**config.mk**
```make
export PLATFORM = ihp-sg13g2
export DESIGN_NAME = modport_arbiter
export DESIGN_NICKNAME = d
export VERILOG_FILES = /design/src/rtl/arbi_pkg.sv /design/src/rtl/arbi_pick.sv /design/src/rtl/modport_arbiter.sv
export SDC_FILE = /design/constraint.sdc
export NUM_CORES = 1
export LEC_CHECK = 0
export ABC_AREA = 1
export ABC_CLOCK_PERIOD_IN_PS = 800
export BUFFER_PORTS_ARGS = -buffer_cell sg13g2_buf_2
export CAP_MARGIN = 10
export CELL_PAD_IN_SITES_DETAIL_PLACEMENT = 1
export CELL_PAD_IN_SITES_GLOBAL_PLACEMENT = 1
export CORE_ASPECT_RATIO = 0.6
export CORE_MARGIN = 35
export CORE_UTILIZATION = 31
export CTS_BUF_LIST = sg13g2_buf_8
export DETAILED_ROUTE_END_ITERATION = 8
export PLACE_DENSITY_LB_ADDON = 0.12
export SLEW_MARGIN = 0
export SYNTH_ARGS = -nofsm -noshare
export SYNTH_HDL_FRONTEND = slang
export SYNTH_SLANG_ARGS = --single-unit
export TNS_END_PERCENT = 50
```
**constraint.sdc**
```tcl
create_clock -name clk -period 0.8 [get_ports clk]
set_clock_uncertainty 0.2 [all_clocks]
set_input_delay 0.04 -clock clk [delete_from_list [all_inputs] [get_ports clk]]
set_output_delay 0.04 -clock clk [all_outputs]
set_load 0.02 [all_outputs]
```
**src/rtl/arbi_pkg.sv**
```systemverilog
// Shared types and constants for the two-master arbiter.
// The ARBI_ROUND_ROBIN_EN macro selects the contention policy inside arbi_pick.
package arbi_pkg;

    localparam int ARBI_DATA_WIDTH = 32;

    typedef enum logic [1:0] {
        GNT_NONE,
        GNT_0,
        GNT_1
    } grant_sel_e;

    // Pointer starts at master 1 so master 0 wins the first contention.
    localparam logic LAST_GNT_RST = 1'b1;

endpackage

```
**src/rtl/arbi_pick.sv**
```systemverilog
// Combinational grant decision for two requesters.
// ARBI_ROUND_ROBIN_EN defined: round-robin on contention; undefined: master 0 wins.
import arbi_pkg::*;

module arbi_pick (
    input  logic       req_0,
    input  logic       req_1,
    input  logic       last_gnt,
    output grant_sel_e sel
);

`ifndef ARBI_ROUND_ROBIN_EN
    // The pointer is still tracked by the top level but does not steer fixed priority.
    logic unused_last_gnt;
    assign unused_last_gnt = last_gnt;
`endif

    always_comb begin
        sel = GNT_NONE;
        if (req_0 && req_1) begin
`ifdef ARBI_ROUND_ROBIN_EN
            sel = last_gnt ? GNT_0 : GNT_1;
`else
            sel = GNT_0;
`endif
        end else if (req_0) begin
            sel = GNT_0;
        end else if (req_1) begin
            sel = GNT_1;
        end
    end

endmodule

```
**src/rtl/modport_arbiter.sv**
```systemverilog
// Two-master arbiter: registered grants, registered data of the winner, priority pointer.
// Contention policy is chosen by ARBI_ROUND_ROBIN_EN (see arbi_pick).
import arbi_pkg::*;

module modport_arbiter #(
    parameter int DATA_WIDTH = ARBI_DATA_WIDTH
) (
    input  logic                  clk,
    input  logic                  reset,
    input  logic                  req_0,
    input  logic [DATA_WIDTH-1:0] data_in0,
    input  logic                  req_1,
    input  logic [DATA_WIDTH-1:0] data_in1,
    output logic                  grant_0,
    output logic                  grant_1,
    output logic [DATA_WIDTH-1:0] arb_out
);

    grant_sel_e            sel;
    logic                  grant_0_reg;
    logic                  grant_1_reg;
    logic [DATA_WIDTH-1:0] arb_out_reg;
    logic                  last_gnt_reg;

    arbi_pick u_pick (
        .req_0    (req_0),
        .req_1    (req_1),
        .last_gnt (last_gnt_reg),
        .sel      (sel)
    );

    always_ff @(posedge clk) begin
        if (reset) begin
            grant_0_reg  <= 1'b0;
            grant_1_reg  <= 1'b0;
            arb_out_reg  <= '0;
            last_gnt_reg <= LAST_GNT_RST;
        end else begin
            case (sel)
                GNT_0: begin
                    grant_0_reg  <= 1'b1;
                    grant_1_reg  <= 1'b0;
                    arb_out_reg  <= data_in0;
                    last_gnt_reg <= 1'b0;
                end
                GNT_1: begin
                    grant_0_reg  <= 1'b0;
                    grant_1_reg  <= 1'b1;
                    arb_out_reg  <= data_in1;
                    last_gnt_reg <= 1'b1;
                end
                default: begin
                    // Idle cycle: pointer holds its value.
                    grant_0_reg  <= 1'b0;
                    grant_1_reg  <= 1'b0;
                    arb_out_reg  <= '0;
                end
            endcase
        end
    end

    assign grant_0 = grant_0_reg;
    assign grant_1 = grant_1_reg;
    assign arb_out = arb_out_reg;

endmodule

```
# After elaboration in Yosys (flattened, before gate mapping)
# Cells that the tools add are included.
[op_classes] reduce_logical=1 n_eq_ne=2 n_mux=6
[ops] cell="case mux 32 bit (2 select lines)" n=1
[ops] cell="two-way mux 2 bit" n=3
[ops] cell="== test 2 x 1 -> 1 bit, second input constant" n=1
[ops] cell="== test 2 bit, second input constant" n=1
[ops] cell="two-way mux 1 bit" n=2
[ops] cell="logical AND 1 bit" n=1
[word_totals] word_cells=12 output_inout_bits=34 register_bits=34 input_bits=68

# Logic depth before layout (Yosys ltp)
# Gate-level depths: netlist of run 1.
[depth] depth_word=5 mapped_depth=5 mapped_depth_nobuf=3

# By module
# From an unflattened synthesis of run 1, not the netlist that was laid out.
[unflattened] hier_cells=187 area_unflattened_um2=3102.6
[by_module_without_submodules] mod="modport_arbiter" area_each_um2=3077.2 seq_area_each_um2=1714.6 cells_per_inst=184 instances=1
[by_module_without_submodules] mod="arbi_pick" area_each_um2=25.4 seq_area_each_um2=0.0 cells_per_inst=3 instances=1

# Worst setup path before layout of run 1
# Ideal clock, no wire load.
[synth_path] path_kind="input-to-reg" from="in req_0" to="reg arb_out_reg[0] (netlist: arb_out[0])" required_ps=478 arrival_ps=426 setup_slack_ps=52 setup_ps=122 path_stages=5 n_path_buf=3 cell_sequence="buf_8 o21ai_1 buf_4 buf_8 a21oi_1"
[synth_between] elab_chain_cells=4 word_cells_on_any_way=6 classes_between="2 x eq/ne; 3 x mux; 1 x reduce/logical"
[synth_rtl] element="from (decl)" line_no="modport_arbiter.sv:10" rtl="input logic req_0,"
[synth_rtl] element="two-way mux 2 bit or logical AND 1 bit (tied branches)" line_no="arbi_pick.sv:26, arbi_pick.sv:20"
[synth_rtl] element="two-way mux 2 bit (*)" line_no="arbi_pick.sv:20" rtl="if (req_0 && req_1) begin"
[synth_rtl] element="== test 2 bit or == test 2 x 1 -> 1 bit (tied branches)"
[synth_rtl] element="case mux 32 bit (2 select lines) (*)" line_no="modport_arbiter.sv:39" rtl="case (sel)"
[synth_rtl] element="to (signal assigned)" line_no="modport_arbiter.sv:43" rtl="arb_out_reg <= data_in0;"
[synth_rtl] element="to (signal assigned)" line_no="modport_arbiter.sv:49" rtl="arb_out_reg <= data_in1;"
[synth_rtl] element="to (decl)" line_no="modport_arbiter.sv:22" rtl="logic [DATA_WIDTH-1:0] arb_out_reg;"
# Mark *: on every way between the ends. The rest lies on a longest branch, timed or not.
# A chain may end at the register's enable or synchronous reset.

# Final worst setup path of run 1
[layout_path] from="in data_in0[3]" to="reg arb_out_reg[3] (netlist: arb_out[3])"
[layout_between] elab_chain_cells=1
[layout_rtl] element="from (decl)" line_no="modport_arbiter.sv:11" rtl="input logic [DATA_WIDTH-1:0] data_in0,"
[layout_rtl] element="case mux 32 bit (2 select lines)" line_no="modport_arbiter.sv:39"
# No other way between the ends.

==> results.md, run 1 <==
- Run status: complete, but fails checks
- Failing checks: negative hold slack
- Total power: 4.41 mW
- Largest family of logic cells by synthesized area: simple AND/OR/NAND/NOR gates
- Avg WL per Cell: 30.1 um
- Via count of the first global-routing pass: 2035
- TritonCTS sink count: 34
- First-pass GRT wire length: 15.8 mm
- Synth-to-layout area growth: 93.8%
- Max_cap viols: 0
- Synth unique cells: 14
- Synth Instances: 151
- Root Buffer: buf_8
- Commonest non-fill, non-tap cell in the layout: buf_2
- Peak VDD IR: 0.00994 V
- Total GRT Usage: 5.44%
- CTS tree: built
- IO Port Bufs: 101
- 1st-iter DRT viols: 84
- Die area: 27500 sq um
- CTS HTree Levels: 3
- IO Pins: 102
- Simple-gate share of the synthesized area: 19.6%
- Routed wire length: 11.2 mm
- Crit-path slowest cell: dlygate4sd3_1
- Critical path arrival: 650 ps
- Syn_area_per_cell: 18.3 sq um
- Hold Path Sink: grant_1
- CP delay by family, top: buffers and inverters
- Worst path bufs/invs: 2
- Cts hold-fix bufs: 65
- Synth Cell Area: 2770 sq um
- Synth top area cells: dfrbpq_1 (60%), a21oi_1 (10%), nand3_1 (10%)
- Synth top area share: 60.1%
- Post-synthesis mux area share: 0%
- Die Span Y: 143 um
- Complex-gate fraction of the synthesized area: 10.8%
- Initial antenna violation count: 0
- Peak fanout along the critical path: 1
- DR pass1 iterations: 3
- Worst Setup End Kind: flop
- Max Freq: 1250 MHz
- Detailed Place HPWL: 8.32 mm
- Yosys warns: 1
- Register area share after synthesis: 60.1%
- Largest stage delay, worst path: 360 ps
- Pleak: 198 nW
- FILL cells: 535
- Via count: 1744
- Final Hold Viols: 13
- Reg clk slew, reported paths: 30 ps
- Register bit total from synthesis: 34
- Fin crit share: 99.8%
- Hold Path Stages: 4
- CTS Buf Count: 9
- Final setup viols: 0
- Max reg flops: 32
- Starting Density: 33.4%
- Hold Crit Class: in2reg
- Area leader, netlist: dfrbpq_1
- Clk buf depth: 2
- Grt total ovfl: 0
- Routability cong.: 0.559
- Power per cell area: 821 nW/um^2
- Core Region: 8300 sq um
- Cell Chain, Critical Path: dlygate4sd3_1, buf_2, nand2_1, a21oi_2
- Diode count: 0
- Worst slew pin tran: 139 ps
- Share of layout cells above drive strength 1: 34.9%
- Largest net degree at the start of global routing: 9
- Crit path kind: in2reg
- Max-fanout violation count: 0
- Die width: 192 um
- N_taps: 0
- Max-slew violation count: 0
- Nets@finish: 436
- Finished Layout Cells: 372
- Req. time, crit path: 650 ps
- # rows: 18
- Hold_ws: -50.5 ps
- Inst Count DP: 297
- Max_slew headroom: 94.5%
- Min-delay src: reset
- DRC Markers: 0
- Final ANT Viol Nets: 0
- Most frequent cells in the layout: buf_2 (100), dlygate4sd3_1 (65), dfrbpq_1 (34), tiehi (34), nand3_1 (32)
- RSZ-0062 raised after global routing: true
- Startpoint class of the critical path: input pin
- Final min period: 799 ps
- Drt via density: 4.69
- Xor/xnor share of the synthesized area: 0%
==> layout make-up <==
class,count,area (sq um),share of cell area [%]
multi-input cells,99,873,16.2
clock buffers,9,212,3.95
flip-flops and latches,34,1670,31.0
clock inverters,6,32.7,0.608
tie cells,34,247,4.59
repair buffers,188,2330,43.3
inverters,2,12.7,0.236
==> Yosys cell counts <==
cell type and instances:
buf_2 3, a21oi_1 32, buf_8 7, nand2_1 32, nand3_1 32, buf_1 3
inv_2 1, dfrbpq_1 34, buf_4 2, tiehi 1, and3_1 1, o21ai_1 1
nor2_1 1, inv_1 1
==> routing by layer <==
layer,vias to the layer above,wire length [um],GRT usage (%)
Metal5,-,0,0
Metal4,0,33,0
Metal3,12,4640,8.04
Metal2,792,6510,14.5
Metal1,940,-,-
==> worst max-delay path by stage <==
stage,cells after the start,end,from
final,4,arb_out[3],data_in0[3]
after global routing,4,arb_out[1],data_in1[1]
after CTS,4,arb_out[2],data_in1[2]
after detailed placement,5,arb_out[14],req_0
after global placement,5,arb_out[4],req_0
after floorplan,5,arb_out[0],req_0
==> tightest hold or removal path, cell delays in order <==
cell and delay, ps:
buf_2 60, inv_1 50, buf_1 70, and3_1 70
==> what timing repair did <==
item | 4_1_cts | 5_1_grt
setup buffers | 0 | 0
hold endpoints to repair | 34 | 8
gates resized for setup | 0 | 6
endpoints found under the setup margin | 0 | 15
==> metrics by stage <==
stage | area [sq um] | hold WS (ps) | util [%] | setup TNS, ps | worst slack, ps
finish | 5370 | -50.5 | 64.7 | 0 | 1.41
global route | 5370 | -36.8 | 64.7 | -36.7 | -20.2
CTS | 5390 | -58.9 | 64.9 | 0 | 8.18
detailed placement | 4080 | 19.4 | 49.2 | -1830 | -80.8
global placement | 4080 | 17.9 | 49.2 | -915 | -48.6
floorplan | 3010 | -104 | - | 0 | 51.7
==> logic make-up after synthesis <==
family / count (synthesis)
buffers and inverters: 17
other: 1
AND/OR/NAND/NOR: 66
flip-flops: 34
AO/OA/AOI/OAI: 33
==> report_power, final <==
part	switching (mW)	internal [mW]	total (mW)
logic	0.274	0.393	0.667
registers	0.0132	2.40	2.41
clock network	0.479	0.847	1.33
total	0.766	3.64	4.41
No activity file was read; power rests on OpenSTA's default activity.
==> inputs of run 2 (changes only) <==
==> constraint.sdc (replaced) <==
create_clock -name clk -period 0.8 [get_ports clk]
set_clock_uncertainty 0.2 [all_clocks]
set_input_delay 0.08 -clock clk [delete_from_list [all_inputs] [get_ports clk]]
set_output_delay 0.08 -clock clk [all_outputs]
set_load 0.02 [all_outputs]
==> results.md, run 2 (synthesized netlist as in run 1, its figures left out) <==
- First-pass GRT wire length: 14.8 mm (was 15.8 mm)
- Hold Crit Class: in2reg (unchanged)
- Total GRT Usage: 5.15% (was 5.44%)
- Die Span Y: 143 um (unchanged)
- Run status: complete, but fails checks (unchanged)
- N_taps: 0 (unchanged)
- Peak VDD IR: 0.0146 V (was 0.00994 V)
- Startpoint class of the critical path: input pin (unchanged)
- Via count: 1629 (was 1744)
- CTS Buf Count: 9 (unchanged)
- Reg clk slew, reported paths: 30 ps (about the same)
- Most frequent cells in the layout: buf_2 (99), dlygate4sd3_1 (40), dfrbpq_1 (34), tiehi (34), nand3_1 (32) (was buf_2 (100), dlygate4sd3_1 (65), dfrbpq_1 (34), tiehi (34), nand3_1 (32))
- Nets@finish: 413 (was 436)
- DRC Markers: 0 (unchanged)
- Inst Count DP: 297 (unchanged)
- Failing checks: negative hold slack, negative setup slack (was negative hold slack)
- IO Port Bufs: 101 (unchanged)
- Routability cong.: 0.559 (about the same)
- Post-CTS Setup Repair Bufs: 0 (unchanged)
- Pleak: 217 nW (was 198 nW)
- TritonCTS sink count: 34 (unchanged)
- Critical path arrival: 650 ps (about the same)
- Largest stage delay, worst path: 350 ps (was 360 ps)
- Worst slew pin tran: 132 ps (was 139 ps)
- RSZ-0062 raised after global routing: true (unchanged)
- Die width: 192 um (unchanged)
- Root Buffer: buf_8 (unchanged)
- Starting Density: 33.4% (unchanged)
- CTS tree: built (unchanged)
- Max_slew headroom: 94.8% (was 94.5%)
- Largest net degree at the start of global routing: 9 (unchanged)
- Fin crit share: 100% (was 99.8%)
- Worst Setup End Kind: flop (unchanged)
- Grt total ovfl: 0 (unchanged)
- Peak fanout along the critical path: 1 (unchanged)
- Core Region: 8300 sq um (unchanged)
- Power per cell area: 867 nW/um^2 (was 821 nW/um^2)
- Req. time, crit path: 640 ps (was 650 ps)
- DR pass1 iterations: 4 (was 3)
- Via count of the first global-routing pass: 1902 (was 2035)
- Worst Slack Setup Final: -3.02 ps (was 1.41 ps)
- Max-slew violation count: 0 (unchanged)
- Final setup viols: 2 (was 0)
- Cts hold-fix bufs: 43 (was 65)
- Cell Chain, Critical Path: dlygate4sd3_1, buf_2, nand3_1, a21oi_1 (was dlygate4sd3_1, buf_2, nand2_1, a21oi_2)
- # rows: 18 (unchanged)
- Final min period: 803 ps (was 799 ps)
- Synth-to-layout area growth: 80.5% (was 93.8%)
- Clk buf depth: 2 (unchanged)
- Avg WL per Cell: 30.0 um (was 30.1 um)
- Crit path kind: in2reg (unchanged)
- Max Freq: 1250 MHz (about the same)
- Diode count: 0 (unchanged)
- Final ANT Viol Nets: 0 (unchanged)
- Max reg flops: 32 (unchanged)
- Max_cap viols: 0 (unchanged)
- Crit-path slowest cell: dlygate4sd3_1 (unchanged)
- CTS HTree Levels: 3 (unchanged)
- Initial antenna violation count: 0 (unchanged)
- IO Pins: 102 (unchanged)
- Share of layout cells above drive strength 1: 37.2% (was 34.9%)
- Detailed Place HPWL: 8.23 mm (was 8.32 mm)
- Total power: 4.33 mW (was 4.41 mW)
- Final Hold Viols: 20 (was 13)
- Routed wire length: 10.5 mm (was 11.2 mm)
- Hold_ws: -108 ps (was -50.5 ps)
- 1st-iter DRT viols: 94 (was 84)
- Max-fanout violation count: 0 (unchanged)
- Die area: 27500 sq um (unchanged)
- Commonest non-fill, non-tap cell in the layout: buf_2 (unchanged)
- Drt via density: 4.67 (was 4.69)
- Finished Layout Cells: 349 (was 372)
## run 2: final cells by class
| type | count | area (sq um) |
|---|---|---|
| fill | 547 | 3290 |
| timing repair buffer | 165 | 1950 |
| sequential | 34 | 1670 |
| multi-input combinational | 99 | 876 |
| tie | 34 | 247 |
| clock buffer | 9 | 212 |
| clock inverter | 6 | 32.7 |
| inverter | 2 | 12.7 |
## run 2: worst paths after layout
| kind | endpoint | cells past startpoint | slack [ps] | start |
|---|---|---|---|---|
| worst max-delay path | arb_out[17] | 4 | -3 | data_in1[17] |
| worst min-delay path | arb_out[9] | 3 | -110 | data_in1[9] |
## run 2: critical path, delay by kind of cell
kind,cells,cell delay (ps)
compound gates,1,70
simple gates,1,70
buf+inv,2,420
## run 2: what timing repair did
item                                    in CTS  in global routing
endpoints found under the setup margin       0                 17
hold endpoints to repair                    34                 20
resized for setup                            0                 10
## run 2: through the flow
stage	hold slack, ps	util (%)	cell area (sq um)	worst slack, ps	TNS [ps]
2_1_floorplan	-64.1	-	3010	11.7	0
3_3_place_gp	57.9	49.2	4080	-87.2	-2180
3_5_place_dp	59.8	49.2	4080	-128	-3360
4_1_cts	-116	60.6	5030	5.35	0
5_1_grt	-112	60.3	5000	-9.38	-35.0
6_report	-108	60.3	5000	-3.02	-3.60
## run 2: layer usage
layer / share of wire [%] / global-route usage [%] / wire length, um / vias to the layer above
Metal5: 0 / 0 / 0 / -
Metal4: 0.69 / 0 / 72 / 0
Metal3: 44 / 8.12 / 4580 / 9
Metal2: 56 / 13.0 / 5810 / 721
Metal1: - / - / - / 899
## run 2: report_power, final
part	switching (mW)	internal, mW
Sequential	0.0131	2.40
Combinational	0.258	0.333
Clock	0.483	0.846
Total	0.754	3.58
